**config.mk**
```make
export PLATFORM = asap7
export DESIGN_NAME = calc_ctrl_fsm
export DESIGN_NICKNAME = d
export VERILOG_FILES = /design/src/rtl/calc_pkg.sv /design/src/rtl/sec_tick.sv /design/src/rtl/calc_ctrl_fsm.sv
export SDC_FILE = /design/constraint.sdc
export NUM_CORES = 1
export LEC_CHECK = 0
export BUFFER_PORTS_ARGS = -buffer_cell BUFx2_ASAP7_75t_R
export CORE_MARGIN = 0.5
export CORE_UTILIZATION = 60
export CORNER = BC
export CTS_BUF_LIST = BUFx8_ASAP7_75t_R
export DETAILED_ROUTE_END_ITERATION = 10
export PLACE_DENSITY = 0.8
export SLEW_MARGIN = 10
export SYNTH_ARGS = -nofsm -noshare
export SYNTH_HDL_FRONTEND = slang
export SYNTH_SLANG_ARGS = --single-unit
```
**constraint.sdc**
```tcl
# times in ps, capacitances in fF
create_clock -name clk -period 270 [get_ports clk]
set_input_delay 27 -clock clk [delete_from_list [all_inputs] [get_ports clk]]
set_output_delay 27 -clock clk [all_outputs]
set_load 10 [all_outputs]
```
**src/rtl/calc_pkg.sv**
```systemverilog
// Shared state and mode codes for the calculator controller and LED status display.
package calc_pkg;

  localparam int unsigned ST_W   = 4;
  localparam int unsigned MODE_W = 3;

  localparam logic [ST_W-1:0] ST_IDLE    = 4'd0;
  localparam logic [ST_W-1:0] ST_MENU    = 4'd1;
  localparam logic [ST_W-1:0] ST_INPUT   = 4'd2;
  localparam logic [ST_W-1:0] ST_GEN     = 4'd3;
  localparam logic [ST_W-1:0] ST_DISPLAY = 4'd4;
  localparam logic [ST_W-1:0] ST_COMPUTE = 4'd5;
  localparam logic [ST_W-1:0] ST_ERROR   = 4'd6;
  localparam logic [ST_W-1:0] ST_STORE   = 4'd7;
  localparam logic [ST_W-1:0] ST_SELECT  = 4'd8;
  localparam logic [ST_W-1:0] ST_WAIT    = 4'd9;

  localparam logic [MODE_W-1:0] MODE_INPUT   = 3'd0;
  localparam logic [MODE_W-1:0] MODE_GEN     = 3'd1;
  localparam logic [MODE_W-1:0] MODE_DISPLAY = 3'd2;
  localparam logic [MODE_W-1:0] MODE_COMPUTE = 3'd3;

  // ERROR and WAIT both light the error indicator
  function automatic logic is_error_state(input logic [ST_W-1:0] st);
    return (st == ST_ERROR) || (st == ST_WAIT);
  endfunction

endpackage

```
**src/rtl/sec_tick.sv**
```systemverilog
// One-cycle tick every CLK_HZ clocks; clr restarts the period from zero.
module sec_tick #(
  parameter int unsigned CLK_HZ = 100_000_000
) (
  input  logic clk,
  input  logic rst,
  input  logic clr,
  output logic tick
);

  localparam int unsigned CNT_W = (CLK_HZ > 1) ? $clog2(CLK_HZ) : 1;
  localparam logic [CNT_W-1:0] CNT_MAX = CNT_W'(CLK_HZ - 1);

  logic [CNT_W-1:0] r_cnt;

  always_ff @(posedge clk or posedge rst) begin
    if (rst) begin
      r_cnt <= '0;
    end else if (clr || (r_cnt == CNT_MAX)) begin
      r_cnt <= '0;
    end else begin
      r_cnt <= r_cnt + CNT_W'(1);
    end
  end

  assign tick = (r_cnt == CNT_MAX);

endmodule

```
**src/rtl/calc_ctrl_fsm.sv**
```systemverilog
// Top-level menu/operation sequencer for the calculator datapath, with
// timed error recovery.
module calc_ctrl_fsm #(
  parameter int unsigned CLK_HZ   = 100_000_000,
  parameter int unsigned WAIT_SEC = 5
) (
  input  logic       clk,
  input  logic       rst,
  input  logic       btn_confirm,
  input  logic       btn_back,
  input  logic [2:0] mode,
  input  logic       input_done,
  input  logic       gen_done,
  input  logic       store_done,
  input  logic       display_done,
  input  logic       select_done,
  input  logic       compute_done,
  input  logic       op_error,
  output logic       input_start,
  output logic       gen_start,
  output logic       store_start,
  output logic       compute_start,
  output logic [3:0] state,
  output logic [3:0] countdown,
  output logic       error_flag
);

  import calc_pkg::*;

  logic [ST_W-1:0] r_state;
  logic [ST_W-1:0] w_next;
  logic [3:0]      r_countdown;
  logic [3:0]      w_countdown;
  logic            r_input_start, r_gen_start, r_store_start, r_compute_start;
  logic            w_input_start, w_gen_start, w_store_start, w_compute_start;
  logic            r_error_flag;
  logic            w_error_flag;
  logic            w_wait_entry;
  logic            w_tick;

  // ERROR always advances to WAIT, so being in ERROR marks WAIT entry
  assign w_wait_entry = (r_state == ST_ERROR);

  sec_tick #(
    .CLK_HZ(CLK_HZ)
  ) u_sec_tick (
    .clk  (clk),
    .rst  (rst),
    .clr  (w_wait_entry),
    .tick (w_tick)
  );

  always_comb begin
    w_next          = r_state;
    w_countdown     = '0;
    w_input_start   = 1'b0;
    w_gen_start     = 1'b0;
    w_store_start   = 1'b0;
    w_compute_start = 1'b0;
    w_error_flag    = 1'b0;

    case (r_state)
      ST_IDLE: begin
        if (btn_confirm) w_next = ST_MENU;
      end
      ST_MENU: begin
        if (btn_back) begin
          w_next = ST_IDLE;
        end else if (btn_confirm) begin
          case (mode)
            MODE_INPUT:   w_next = ST_INPUT;
            MODE_GEN:     w_next = ST_GEN;
            MODE_DISPLAY: w_next = ST_DISPLAY;
            MODE_COMPUTE: w_next = ST_SELECT;
            default:      w_next = ST_ERROR;
          endcase
        end
      end
      ST_INPUT: begin
        if (btn_back)        w_next = ST_MENU;
        else if (input_done) w_next = ST_STORE;
      end
      ST_GEN: begin
        if (gen_done) w_next = ST_STORE;
      end
      ST_STORE: begin
        if (store_done) w_next = ST_MENU;
      end
      ST_DISPLAY: begin
        if (btn_back || display_done) w_next = ST_MENU;
      end
      ST_SELECT: begin
        if (btn_back)         w_next = ST_MENU;
        else if (select_done) w_next = op_error ? ST_ERROR : ST_COMPUTE;
      end
      ST_COMPUTE: begin
        if (compute_done) w_next = ST_DISPLAY;
      end
      ST_ERROR: begin
        w_next = ST_WAIT;
      end
      ST_WAIT: begin
        if (btn_back || (w_tick && (r_countdown <= 4'd1))) w_next = ST_MENU;
      end
      default: begin
        w_next = ST_IDLE;
      end
    endcase

    // Strobes fire only on the edge that enters the state
    w_input_start   = (w_next == ST_INPUT)   && (r_state != ST_INPUT);
    w_gen_start     = (w_next == ST_GEN)     && (r_state != ST_GEN);
    w_store_start   = (w_next == ST_STORE)   && (r_state != ST_STORE);
    w_compute_start = (w_next == ST_COMPUTE) && (r_state != ST_COMPUTE);
    w_error_flag    = is_error_state(w_next);

    if (w_next == ST_WAIT) begin
      if (r_state != ST_WAIT) w_countdown = 4'(WAIT_SEC);
      else if (w_tick)        w_countdown = r_countdown - 4'd1;
      else                    w_countdown = r_countdown;
    end
  end

  always_ff @(posedge clk or posedge rst) begin
    if (rst) begin
      r_state         <= ST_IDLE;
      r_countdown     <= '0;
      r_input_start   <= 1'b0;
      r_gen_start     <= 1'b0;
      r_store_start   <= 1'b0;
      r_compute_start <= 1'b0;
      r_error_flag    <= 1'b0;
    end else begin
      r_state         <= w_next;
      r_countdown     <= w_countdown;
      r_input_start   <= w_input_start;
      r_gen_start     <= w_gen_start;
      r_store_start   <= w_store_start;
      r_compute_start <= w_compute_start;
      r_error_flag    <= w_error_flag;
    end
  end

  assign state         = r_state;
  assign countdown     = r_countdown;
  assign input_start   = r_input_start;
  assign gen_start     = r_gen_start;
  assign store_start   = r_store_start;
  assign compute_start = r_compute_start;
  assign error_flag    = r_error_flag;

endmodule

```
## Word level (Yosys, flattened, before mapping)

Index checks and enable logic that the tools add are counted.

- Output and inout port bits: 13
- RAM bits: 0
- Input port bits: 14
- Memories: 0
- Bits in latches: 0
- Flip-flop bits (word level): 40
- Memory bits (read-only): 0

- Order comparisons: 1
- Divide/modulo/power cells: 0
- Reduce and logical (&&, ||, !) cells: 11
- Equal/unequal tests: 25
- Add/sub/neg operators: 2
- Multiplexer cells: 19
- Shift operators: 0
- Multipliers: 0
- Bitwise logic cells: 0

Operator list:

| kind | number |
|---|---|
| two-way mux 4 bit | 15 |
| one-hot mux 4 bit (10 select lines) | 1 |
| == test 4 x 3 -> 1 bit (second input constant) | 7 |
| adder 27 x 1 -> 27 bit (second input constant) | 1 |
| == test 27 bit (second input constant) | 1 |
| two-way mux 27 bit | 1 |
| == test 4 x 2 -> 1 bit (second input constant) | 4 |
| one-hot mux 4 bit (4 select lines) | 1 |
| == test 4 bit (second input constant) | 3 |
| inequality test 4 x 2 -> 1 bit (second input constant) | 2 |
| inequality test 4 x 3 -> 1 bit (second input constant) | 2 |
| == test 3 x 2 -> 1 bit (second input constant) | 2 |
| logical AND 1 bit | 5 |
| == test 4 x 1 -> 1 bit (second input constant) | 1 |
| less-or-equal comparator 4 x 1 -> 1 bit (second input constant) | 1 |
| zero test 4 bit | 1 |
| logical OR 1 bit | 4 |
| inequality test 4 bit (second input constant) | 1 |
| subtractor 4 x 1 -> 4 bit (second input constant) | 1 |
| == test 3 x 1 -> 1 bit (second input constant) | 1 |
| zero test 3 bit | 1 |
| inequality test 3 x 2 -> 1 bit (second input constant) | 1 |
| two-way mux 2 bit | 1 |

## Logic depth before layout (Yosys ltp)

Gate-level depths: netlist of the first run.

- Depth after elaboration: 7
- Mapped depth: 9

## Cells and area by module

A second synthesis of the first run with hierarchy kept.

- Cells, all modules: 258
- Area, all modules: 36.742 um^2

Modules (own cells, without submodules):

| module | area each (um^2) | cells each | times used | sequential area each (um^2) |
|---|---|---|---|---|
| sec_tick | 22.468 | 147 | 1 | 10.235 |
| calc_ctrl_fsm | 14.274 | 111 | 1 | 4.928 |

## Worst setup path before layout of the first run

Ideal clock, no wire load.

- Kind: reg2reg
- From: register u_sec_tick.r_cnt[0]
- To: register u_sec_tick.r_cnt[24]
- Arrival: 245.9 ps
- Setup time: 15.3 ps
- Data required time: 254.7 ps
- Cell stages (with the launch flop): 8
- Buffers on the path: 1
- Setup slack: 8.7 ps
- Cells stage by stage: DFFASRHQNx1 OR4x2 OR5x2 OR4x1 BUFx6f OR4x1 OR2x2 AOI211x1

- Longest elaborated chain between the ends: 3
- Elaborated cells between the ends (all ways): 4
- Those cells by class: add/sub: 1; eq/ne: 1; mux: 1; reduce/logical: 1

Ends and longest elaborated chain:

| element | line | RTL |
|---|---|---|
| from (decl) | sec_tick.sv:14 | `logic [CNT_W-1:0] r_cnt;` |
| from (signal assigned) | sec_tick.sv:22 | `r_cnt <= r_cnt + CNT_W'(1);` |
| branches (longest 2 deep; another with adder 27 x 1 -> 27 bit) | -- |  |
| two-way mux 27 bit (*) | sec_tick.sv:19 | `end else if (clr \|\| (r_cnt == CNT_MAX)) begin` |

Every way passes the cells marked *.
A chain may end at the register's enable or synchronous reset.

## Worst setup path after layout of the first run

- From: register u_sec_tick.r_cnt[5]
- To: register u_sec_tick.r_cnt[24]

The elaborated chain is that of the path after synthesis.

==> flow_summary.ini, run 1 <==
[routing]
ant_nets = 0
wl_per_cell_um = 1.421
post-route-drc-count = 0
routed_via_density = 6.356
vias = 2339
drt_pass1_iterations = 2
initialDrtViolationCount = 38
drt_wl_total_um = 523

[layout]
num_antenna_cells = 0
fin_util_pct = 73.72
multi_input_area_um2 = 16.21
final.fill_count = 296
final_nets = 328
syn_to_final_growth_pct = 18.41
final_cells = 368
drive_gt1_share_pct = 26.75
ff_latch_area_um2 = 15.16

[power_and_ir_drop]
p_leak_uw = 0.02042
irDropWorstVdd_mv = 5.751
power_uw = 785.4
cellPowerDensity_nw_per_um2 = 19750

[cts]
post-cts-setup-buffer-count = 0
cts_buffer_depth = 2
clock_sinks = 40
clkTransAtPathRegs_ps = 11
cts_tree = built
cts_max_level = 2
cts_buffers = 5
clkLatencyLatePin_ps = 36
clock-root-buffer = BUFx8

[sta]
slew-limit-headroom_pct = 66.99
max_clock_freq_mhz = 3814
drv_slew = 0
worst_hold_slack_ps = 12.52
setup_tns_ps = 0
tightest_slew_ps = 105.6
finalSetupViolations = 0
min_period_ps = 262.2
grt_setup_unrepaired = no
clock_skew_ps = 2.061
hold_viol_final = 0
period_share_pct = 97.10

[die]
die_area_um2 = 71.91
die_h_um = 8.480
initial_utilization_pct = 62.26
core_um2 = 53.93
die_w_um = 8.480
rows = 27
ioPinCount = 27

[placed_design]
dp_cells = 361
hpwl_um = 390
port_buffers = 26
gp_congestion = 0.5567

[logic_synthesis]
synth_common_cells = DFFASRHQNx1, AND3x1, INVx1, NAND2x1
yosysSeqAreaShare_pct = 45.16
synth_area_um2 = 33.58
yosysWarnings = 1
synth_cells = 243
syn_area_per_cell_um2 = 0.1382
synth-seq-cells = 40
async_reset_ff_share_pct = 100.0
synth_top_area_share_pct = 45.16
synth_cell_types = 33
synthMostInstantiatedCell = DFFASRHQNx1
ys.flop_type = DFFASRHQNx1
synth_top_area_cell = DFFASRHQNx1
ys_top_cells_by_area = DFFASRHQNx1, AND3x1, NAND2x1

[grt]
grt_use_m3_pct = 19.64
grt-ovfl-total = 0
grtUsagem4_pct = 2.451
grt_pass1_vias = 2149
grt_max_degree = 41
grt_pass1_wl_um = 884
use_m2_pct = 23.52
grt_busiest_layer = M2
grtUsageTotal_pct = 9.797

[setup_path]
critical-path-top-delay-family = simple AND/OR/NAND/NOR gates
crit_path_frequent_cell = OR4x1
cp_slowest_cell = DFFASRHQNx1
r2r_cells = 6
path_cells = OR4x1, OR5x2, OR4x2, OR4x1, OR2x2, AOI211x1
crit_buf_inv = 0
crit_type = register to register
critPathLaunchType = register
end_kind = register
critPathMaxFanout = 8
crit_cells = 6
critical_path_required_ps = 292
arrival_ps = 284
cpPeakStageDelay_ps = 51

[job]
maxCapViolations = 0

[hold_path]
hold_path_class = input port to asynchronous set/reset pin

[run_status]
outcome = finished clean
[registers in the layout, indices dropped and copies added (netlist names)]
register          flops
gen_start             1
state                 4
input_start           1
compute_start         1
u_sec_tick.r_cnt     27
countdown             4
error_flag            1
store_start           1
[path summary, 6_finish.rpt]
check | startpoint | end | slack [ps]
worst max-delay path | u_sec_tick.r_cnt[5] | u_sec_tick.r_cnt[24] | 8
worst min register to register | countdown[3] | countdown[3] | 43
worst min-delay path | rst | store_start | 13
max in group asynchronous | rst | u_sec_tick.r_cnt[25] | 226
min in group clk | gen_done | store_start | 17
worst max register to register | u_sec_tick.r_cnt[5] | u_sec_tick.r_cnt[24] | 8
[cell type report]
type	instances	share of cell area (%)
tap	54	3.960
clock inverter	2	0.2567
clock buffer	5	2.200
tie	40	4.400
inverter	28	3.080
multi-input combinational	162	40.78
timing repair buffer	37	7.187
sequential	40	38.14
[where the power goes]
group / total [uW] / internal (uW) / switching (uW) / leakage (uW)
logic: 386 / 157 / 229 / 0.0155
clock network: 156 / 85.9 / 70.4 / 0.000810
registers: 243 / 215 / 28.0 / 0.00416
total: 785 / 458 / 327 / 0.0204
[worst register-to-register path: stages, from the launching register on]
cell         delay, ps
DFFASRHQNx1         51
OR4x1               36
OR5x2               49
OR4x2               46
OR4x1               36
OR2x2               21
AOI211x1            11
[timing repair]
item	4_1_cts	5_1_grt
gates resized for setup	0	1
hold buffers	0	0
endpoints found under the setup margin	0	2
[logic make-up (layout without fill, tap and decap cells)]
group	Yosys count	count (layout)	share of synthesized area [%]
other	1	40	0.1303
AND/OR/NAND/NOR	131	131	36.91
buffers and inverters	40	72	6.470
AO/OA/AOI/OAI	25	25	8.424
flip-flops	40	40	45.16
XOR/XNOR	6	6	2.909
[cell usage in the layout, fill, tap and decap left out, types with 6 or more instances in the layout]
cell type / synthesis / final
AND2x2: 14 / 14
DFFASRHQNx1: 40 / 40
AND3x1: 29 / 29
OR2x2: 6 / 6
NOR2x1: 11 / 11
TIEHIx1: 1 / 40
AND4x1: 6 / 6
INVx1: 28 / 29
OR3x1: 14 / 14
BUFx3: 0 / 11
BUFx2: 11 / 26
OR4x1: 11 / 10
NAND2x1: 21 / 21
OAI21x1: 9 / 9
[through the flow]
| stage | setup slack, ps | area (um2) |
|---|---|---|
| floorplan | 8.749 | 35.28 |
| global placement | 7.837 | 38.77 |
| detailed placement | 4.717 | 38.77 |
| CTS | 3.490 | 39.75 |
| global route | 2.356 | 39.76 |
| finish | 7.831 | 39.76 |
[layer usage]
metal / wire length, um / vias up / share of wire, %
M4: 40 / 26 / 7.6
M5: 14 / 0 / 2.7
M1: - / 932 / -
M7: 0 / - / 0
M2: 203 / 1261 / 39
M3: 264 / 120 / 50
M6: 0 / 0 / 0
No activity file was read; power rests on OpenSTA's default activity.
==> inputs of run 2 (changes only) <==
--- a/config.mk
+++ b/config.mk
@@ -6,7 +6,7 @@
 export NUM_CORES = 1
 export LEC_CHECK = 0
 export BUFFER_PORTS_ARGS = -buffer_cell BUFx2_ASAP7_75t_R
-export CORE_MARGIN = 0.5
+export CORE_MARGIN = 1.2
 export CORE_UTILIZATION = 60
 export CORNER = BC
 export CTS_BUF_LIST = BUFx8_ASAP7_75t_R
==> run 2 against run 1 <==
  * Sequential cell count is the same
  * Design area did not move
  * Via count rose by 2.0%
  * Register-to-register slack barely moved
  * Fmax down 0.37%
  * Hold slack improved by 1.0 ps
  * Highest routed layer unchanged
==> flow_summary.ini, run 2 (synthesis gave the netlist of run 1 again) <==
[run_status]
outcome = finished clean

[power_and_ir_drop]
cellPowerDensity_nw_per_um2 = 19820
irDropWorstVdd_mv = 3.681
p_leak_uw = 0.02042

[die]
rows = 27
die_w_um = 9.880
initial_utilization_pct = 62.26
core_um2 = 53.93
ioPinCount = 27
die_area_um2 = 97.61
die_h_um = 9.880

[routing]
wl_m2_um = 213
dr_wl_m4_um = 47
wl_per_cell_um = 1.554
ant_nets = 0
drt_pass1_iterations = 3
drt_wl_total_um = 572
initialDrtViolationCount = 90
vias = 2385
post-route-drc-count = 0
wl_m3_um = 285
routed_via_density = 6.481

[grt]
grt_pass1_vias = 2250
grt_pass1_wl_um = 972
grt_max_degree = 41
grtUsageTotal_pct = 7.481
grt-ovfl-total = 0

[placed_design]
placed_area_um2 = 38.77
gp_congestion = 0.5405
hpwl_um = 414.2
port_buffers = 26

[layout]
largest_reg_flops = 27
fin_util_pct = 73.72
final_cell_mix = DFFASRHQNx1, TIEHIx1, INVx1, AND3x1, BUFx2
num_antenna_cells = 0
largest_register = u_sec_tick.r_cnt
final_area_um2 = 39.76
final_nets = 328
syn_to_final_growth_pct = 18.41
drive_gt1_share_pct = 26.75

[setup_path]
critPathMaxFanout = 8
end_kind = register
cp_slowest_cell = DFFASRHQNx1
path_cells = OR4x1, OR5x2, OR4x2, OR4x1, OR2x2, AOI211x1
cpPeakStageDelay_ps = 52
critPathLaunchType = register
critical-path-top-delay-family = simple AND/OR/NAND/NOR gates
critical_path_required_ps = 292
arrival_ps = 285
crit_path_frequent_cell = OR4x1
crit_buf_inv = 0
crit_type = register to register

[cts]
clock_sinks = 40
cts_tree = built
cts_max_level = 2
clkTransAtPathRegs_ps = 12
cts_buffers = 5
post-cts-setup-buffer-count = 0
clock-root-buffer = BUFx8
clkLatencyLatePin_ps = 36
cts_buffer_depth = 2

[sta]
tightest_slew_ps = 95.40
min_period_ps = 263.1
clock_skew_ps = 1.757
grt_setup_unrepaired = no
period_share_pct = 97.46
hold_viol_final = 0
worst_hold_slack_ps = 13.55
max_clock_freq_mhz = 3800
drv_slew = 0
setup_tns_ps = 0
finalSetupViolations = 0
slew-limit-headroom_pct = 70.19

[hold_path]
hold_path_class = input port to asynchronous set/reset pin

[job]
maxCapViolations = 0
## run 2: tightest hold or removal path, delay by kind of cell
| family | cells | cell delay [ps] |
|---|---|---|
| buffers and inverters | 3 | 49 |
## run 2: area by class of cell
cell class                      count  area [um2]
Clock buffer                        5      0.8748
Clock inverter                      2      0.1021
Fill cell                         316       14.17
Inverter                           28       1.225
Multi-Input combinational cell    162       16.21
Sequential cell                    40       15.16
Tap cell                           54       1.575
Tie cell                           40       1.750
Timing Repair Buffer               37       2.858
## run 2: where the power goes
part | internal, uW | switching [uW]
Sequential | 215 | 29.7
Combinational | 157 | 228
Clock | 85.9 | 72.0
## run 2: what timing repair did
item	4_1_cts	5_1_grt
hold buffers	0	0
endpoints found under the setup margin	0	1
endpoints found under the hold margin	0	0
gates resized for setup	0	1
## run 2: per-layer routing
metal | up-vias | GRT usage [%] | part of all wire [%]
M6 | 0 | 0 | 0
M7 | - | 0 | 0
M2 | 1288 | 16.90 | 37
M5 | 0 | 2.990 | 4.5
M3 | 139 | 14.60 | 50
M1 | 933 | - | -
M4 | 25 | 2.097 | 8.2
## run 2: per-stage QoR
stage	setup slack (ps)	std cells	total power (uW)
after CTS	3.993	368	789.4
after global placement	7.873	361	629.2
after global routing	0.4178	368	814.0
final	6.853	368	788.2
after detailed placement	6.311	361	632.0
after floorplan	8.749	282	564.2
## run 2: path summary, 6_finish.rpt
path                       depth (start not counted)  slack [ps]                 from                    to
max                                                6           7  u_sec_tick.r_cnt[5]  u_sec_tick.r_cnt[24]
min                                                3          14                  rst           store_start
max reg2reg                                        6           7  u_sec_tick.r_cnt[5]  u_sec_tick.r_cnt[24]
min reg2reg                                        1          42         countdown[3]          countdown[3]
max in group asynchronous                          3         230                  rst  u_sec_tick.r_cnt[22]
min in group clk                                   4          15             gen_done           store_start
==> inputs of run 3 (changes only) <==
--- a/config.mk
+++ b/config.mk
@@ -5,13 +5,14 @@
 export SDC_FILE = /design/constraint.sdc
 export NUM_CORES = 1
 export LEC_CHECK = 0
+export ABC_AREA = 1
 export BUFFER_PORTS_ARGS = -buffer_cell BUFx2_ASAP7_75t_R
 export CORE_MARGIN = 1.2
 export CORE_UTILIZATION = 60
 export CORNER = BC
 export CTS_BUF_LIST = BUFx8_ASAP7_75t_R
 export DETAILED_ROUTE_END_ITERATION = 10
-export PLACE_DENSITY = 0.8
+export PLACE_DENSITY = 0.79
 export SLEW_MARGIN = 10
 export SYNTH_ARGS = -nofsm -noshare
 export SYNTH_HDL_FRONTEND = slang
==> run 3 against run 2 <==
  * Utilization shrank 2.5 points
  * Setup slack gained 35 ps
  * Clock power grew 11%
  * Synthesized cell count grew 30%
  * Wire length grew 13%
  * Sequential cell count is the same
  * Area after synthesis grew 26%
  * Largest cell class unchanged
  * Sequential share of layout area shrank 6.5 points
  * Combinational power grew 23%
  * Critical path depth grew 3
  * Sequential power grew 12%
==> flow_summary.ini, run 3 <==
[power_and_ir_drop]
power_uw = 925.1
p_leak_uw = 0.02505
irDropWorstVdd_mv = 4.967
cellPowerDensity_nw_per_um2 = 19290

[placed_design]
hpwl_um = 530.1
port_buffers = 26
gp_congestion = 0.5719
pre_cts_ws_ps = 44.24

[setup_path]
crit_buf_inv = 2
path_cells = NOR2x2, NAND2x2, NOR2x2, NAND2x2, INVx3, NAND2x2, NAND2x2, INVx6, AND3x4
r2r-start = u_sec_tick.r_cnt[0]
crit_start = u_sec_tick.r_cnt[0]
critical_path_required_ps = 292
r2r_cells = 9
cp_slowest_cell = DFFASRHQNx1
cpPeakStageDelay_ps = 52
critical-path-top-delay-family = simple AND/OR/NAND/NOR gates
r2r_slack_ps = 42
critPathMaxFanout = 15
arrival_ps = 251
critPathLaunchType = register
crit_path_frequent_cell = NAND2x2
end_kind = register
reg2reg_to = u_sec_tick.r_cnt[5]
crit_type = register to register

[logic_synthesis]
syn_area_per_cell_um2 = 0.1333
synth_top_area_cell = DFFASRHQNx1
synth_cell_types = 33
ys.flop_type = DFFASRHQNx1
synth_top_area_share_pct = 35.89
synth_cells = 317
yosysWarnings = 1
synth_area_um2 = 42.25
ys_top_cells_by_area = DFFASRHQNx1, NOR2x1, NAND2x1
synth_common_cells = INVx1, NOR2x1, NAND2x1, DFFASRHQNx1, OAI21x1
yosysSeqAreaShare_pct = 35.89
synth-seq-cells = 40
synthMostInstantiatedCell = INVx1
async_reset_ff_share_pct = 100.0

[sta]
worst_hold_slack_ps = 8.332
grt_setup_unrepaired = no
clock_skew_ps = 1.826
setup_tns_ps = 0
setup_slack_ps = 41.54
drv_slew = 0
finalSetupViolations = 0
hold_viol_final = 0
tightest_slew_ps = 123.3
min_period_ps = 228.5
slew-limit-headroom_pct = 61.48
period_share_pct = 84.61
max_clock_freq_mhz = 4377

[cts]
cts_max_level = 2
clock-root-buffer = BUFx8
clkLatencyLatePin_ps = 36
cts_tree = built
post-cts-setup-buffer-count = 0
clock_sinks = 40
cts_resized = 0
cts_hold_buf = 0
clkTransAtPathRegs_ps = 12
cts_buffers = 5
cts_buffer_depth = 2

[hold_path]
hold_path_class = input port to asynchronous set/reset pin

[die]
die_area_um2 = 116.4
ioPinCount = 27
die_w_um = 10.79
core_um2 = 67.36
die_h_um = 10.79
rows = 30
initial_utilization_pct = 62.73

[layout]
largest_register = u_sec_tick.r_cnt
final_cell_mix = INVx1, NOR2x1, NAND2x1, DFFASRHQNx1, TIEHIx1
largest_reg_flops = 27
syn_to_final_growth_pct = 13.53
fin_util_pct = 71.21
drive_gt1_share_pct = 25.45
num_antenna_cells = 0
multi_input_area_um2 = 23.14
ff_latch_area_um2 = 15.16
final_common_cell = INVx1
final_nets = 398
final.fill_count = 405

[routing]
drt_wl_total_um = 646
drt_pass1_iterations = 4
vias = 2563
ant_nets = 0
initialDrtViolationCount = 71
post-route-drc-count = 0
wl_per_cell_um = 1.452
routed_via_density = 5.760

[grt]
grt-ovfl-total = 0
grt_pass1_wl_mm = 1.128
grt_pass1_vias = 2520
grtUsageTotal_pct = 7.596
grt_max_degree = 41

[job]
maxCapViolations = 0

[run_status]
outcome = finished clean
==> run 3: worst max path at each step <==
stage / to / slack (ps) / cells after the start
after floorplan: countdown[0] / 52 / 9
after global placement: u_sec_tick.r_cnt[21] / 48 / 9
after detailed placement: u_sec_tick.r_cnt[22] / 44 / 10
after CTS: u_sec_tick.r_cnt[22] / 42 / 10
after global routing: u_sec_tick.r_cnt[13] / 33 / 10
final: u_sec_tick.r_cnt[5] / 42 / 9
==> run 3: cell type report <==
class                           instances  share of cell area, %
Clock buffer                            6                  2.188
Clock inverter                          2                 0.1824
Tap cell                               60                  3.647
Tie cell                               40                  3.647
Timing Repair Buffer                   27                  4.134
Multi-Input combinational cell        206                  48.24
Inverter                               64                  6.353
Sequential cell                        40                  31.61
==> run 3: power by group <==
part / internal (uW) / total [uW] / switching, uW
registers: 216 / 275 / 58.8
logic: 174 / 475 / 301
clock network: 102 / 176 / 73.8
total: 492 / 925 / 433
==> run 3: kinds of logic (layout without fill, tap and decap cells) <==
logic type	after synthesis	after routing	synth area share, %
simple gates	160	160	41.99
buf+inv	70	99	9.248
compound gates	40	40	10.49
flops	40	40	35.89
xor+xnor	6	6	2.277
other cells	1	40	0.1035
==> run 3: routing by layer <==
layer  GRT usage [%]  wire, um
M2             15.66       236
M5             2.352        16
M7                 0         0
M4             2.268        40
M6                 0         0
M3             16.50       352
==> run 3: worst register-to-register path, stage delays in order, from the launching register on <==
cell         delay [ps]
DFFASRHQNx1          52
NOR2x2               17
NAND2x2              19
NOR2x2               17
NAND2x2              16
INVx3                 7
NAND2x2              12
NAND2x2              25
INVx6                24
AND3x4               25
==> run 3: stage by stage <==
| step | area [um2] | cells |
|---|---|---|
| CTS | 47.97 | 445 |
| floorplan | 43.96 | 356 |
| detailed placement | 46.83 | 437 |
| global route | 47.97 | 445 |
| finish | 47.97 | 445 |
| global placement | 46.83 | 437 |
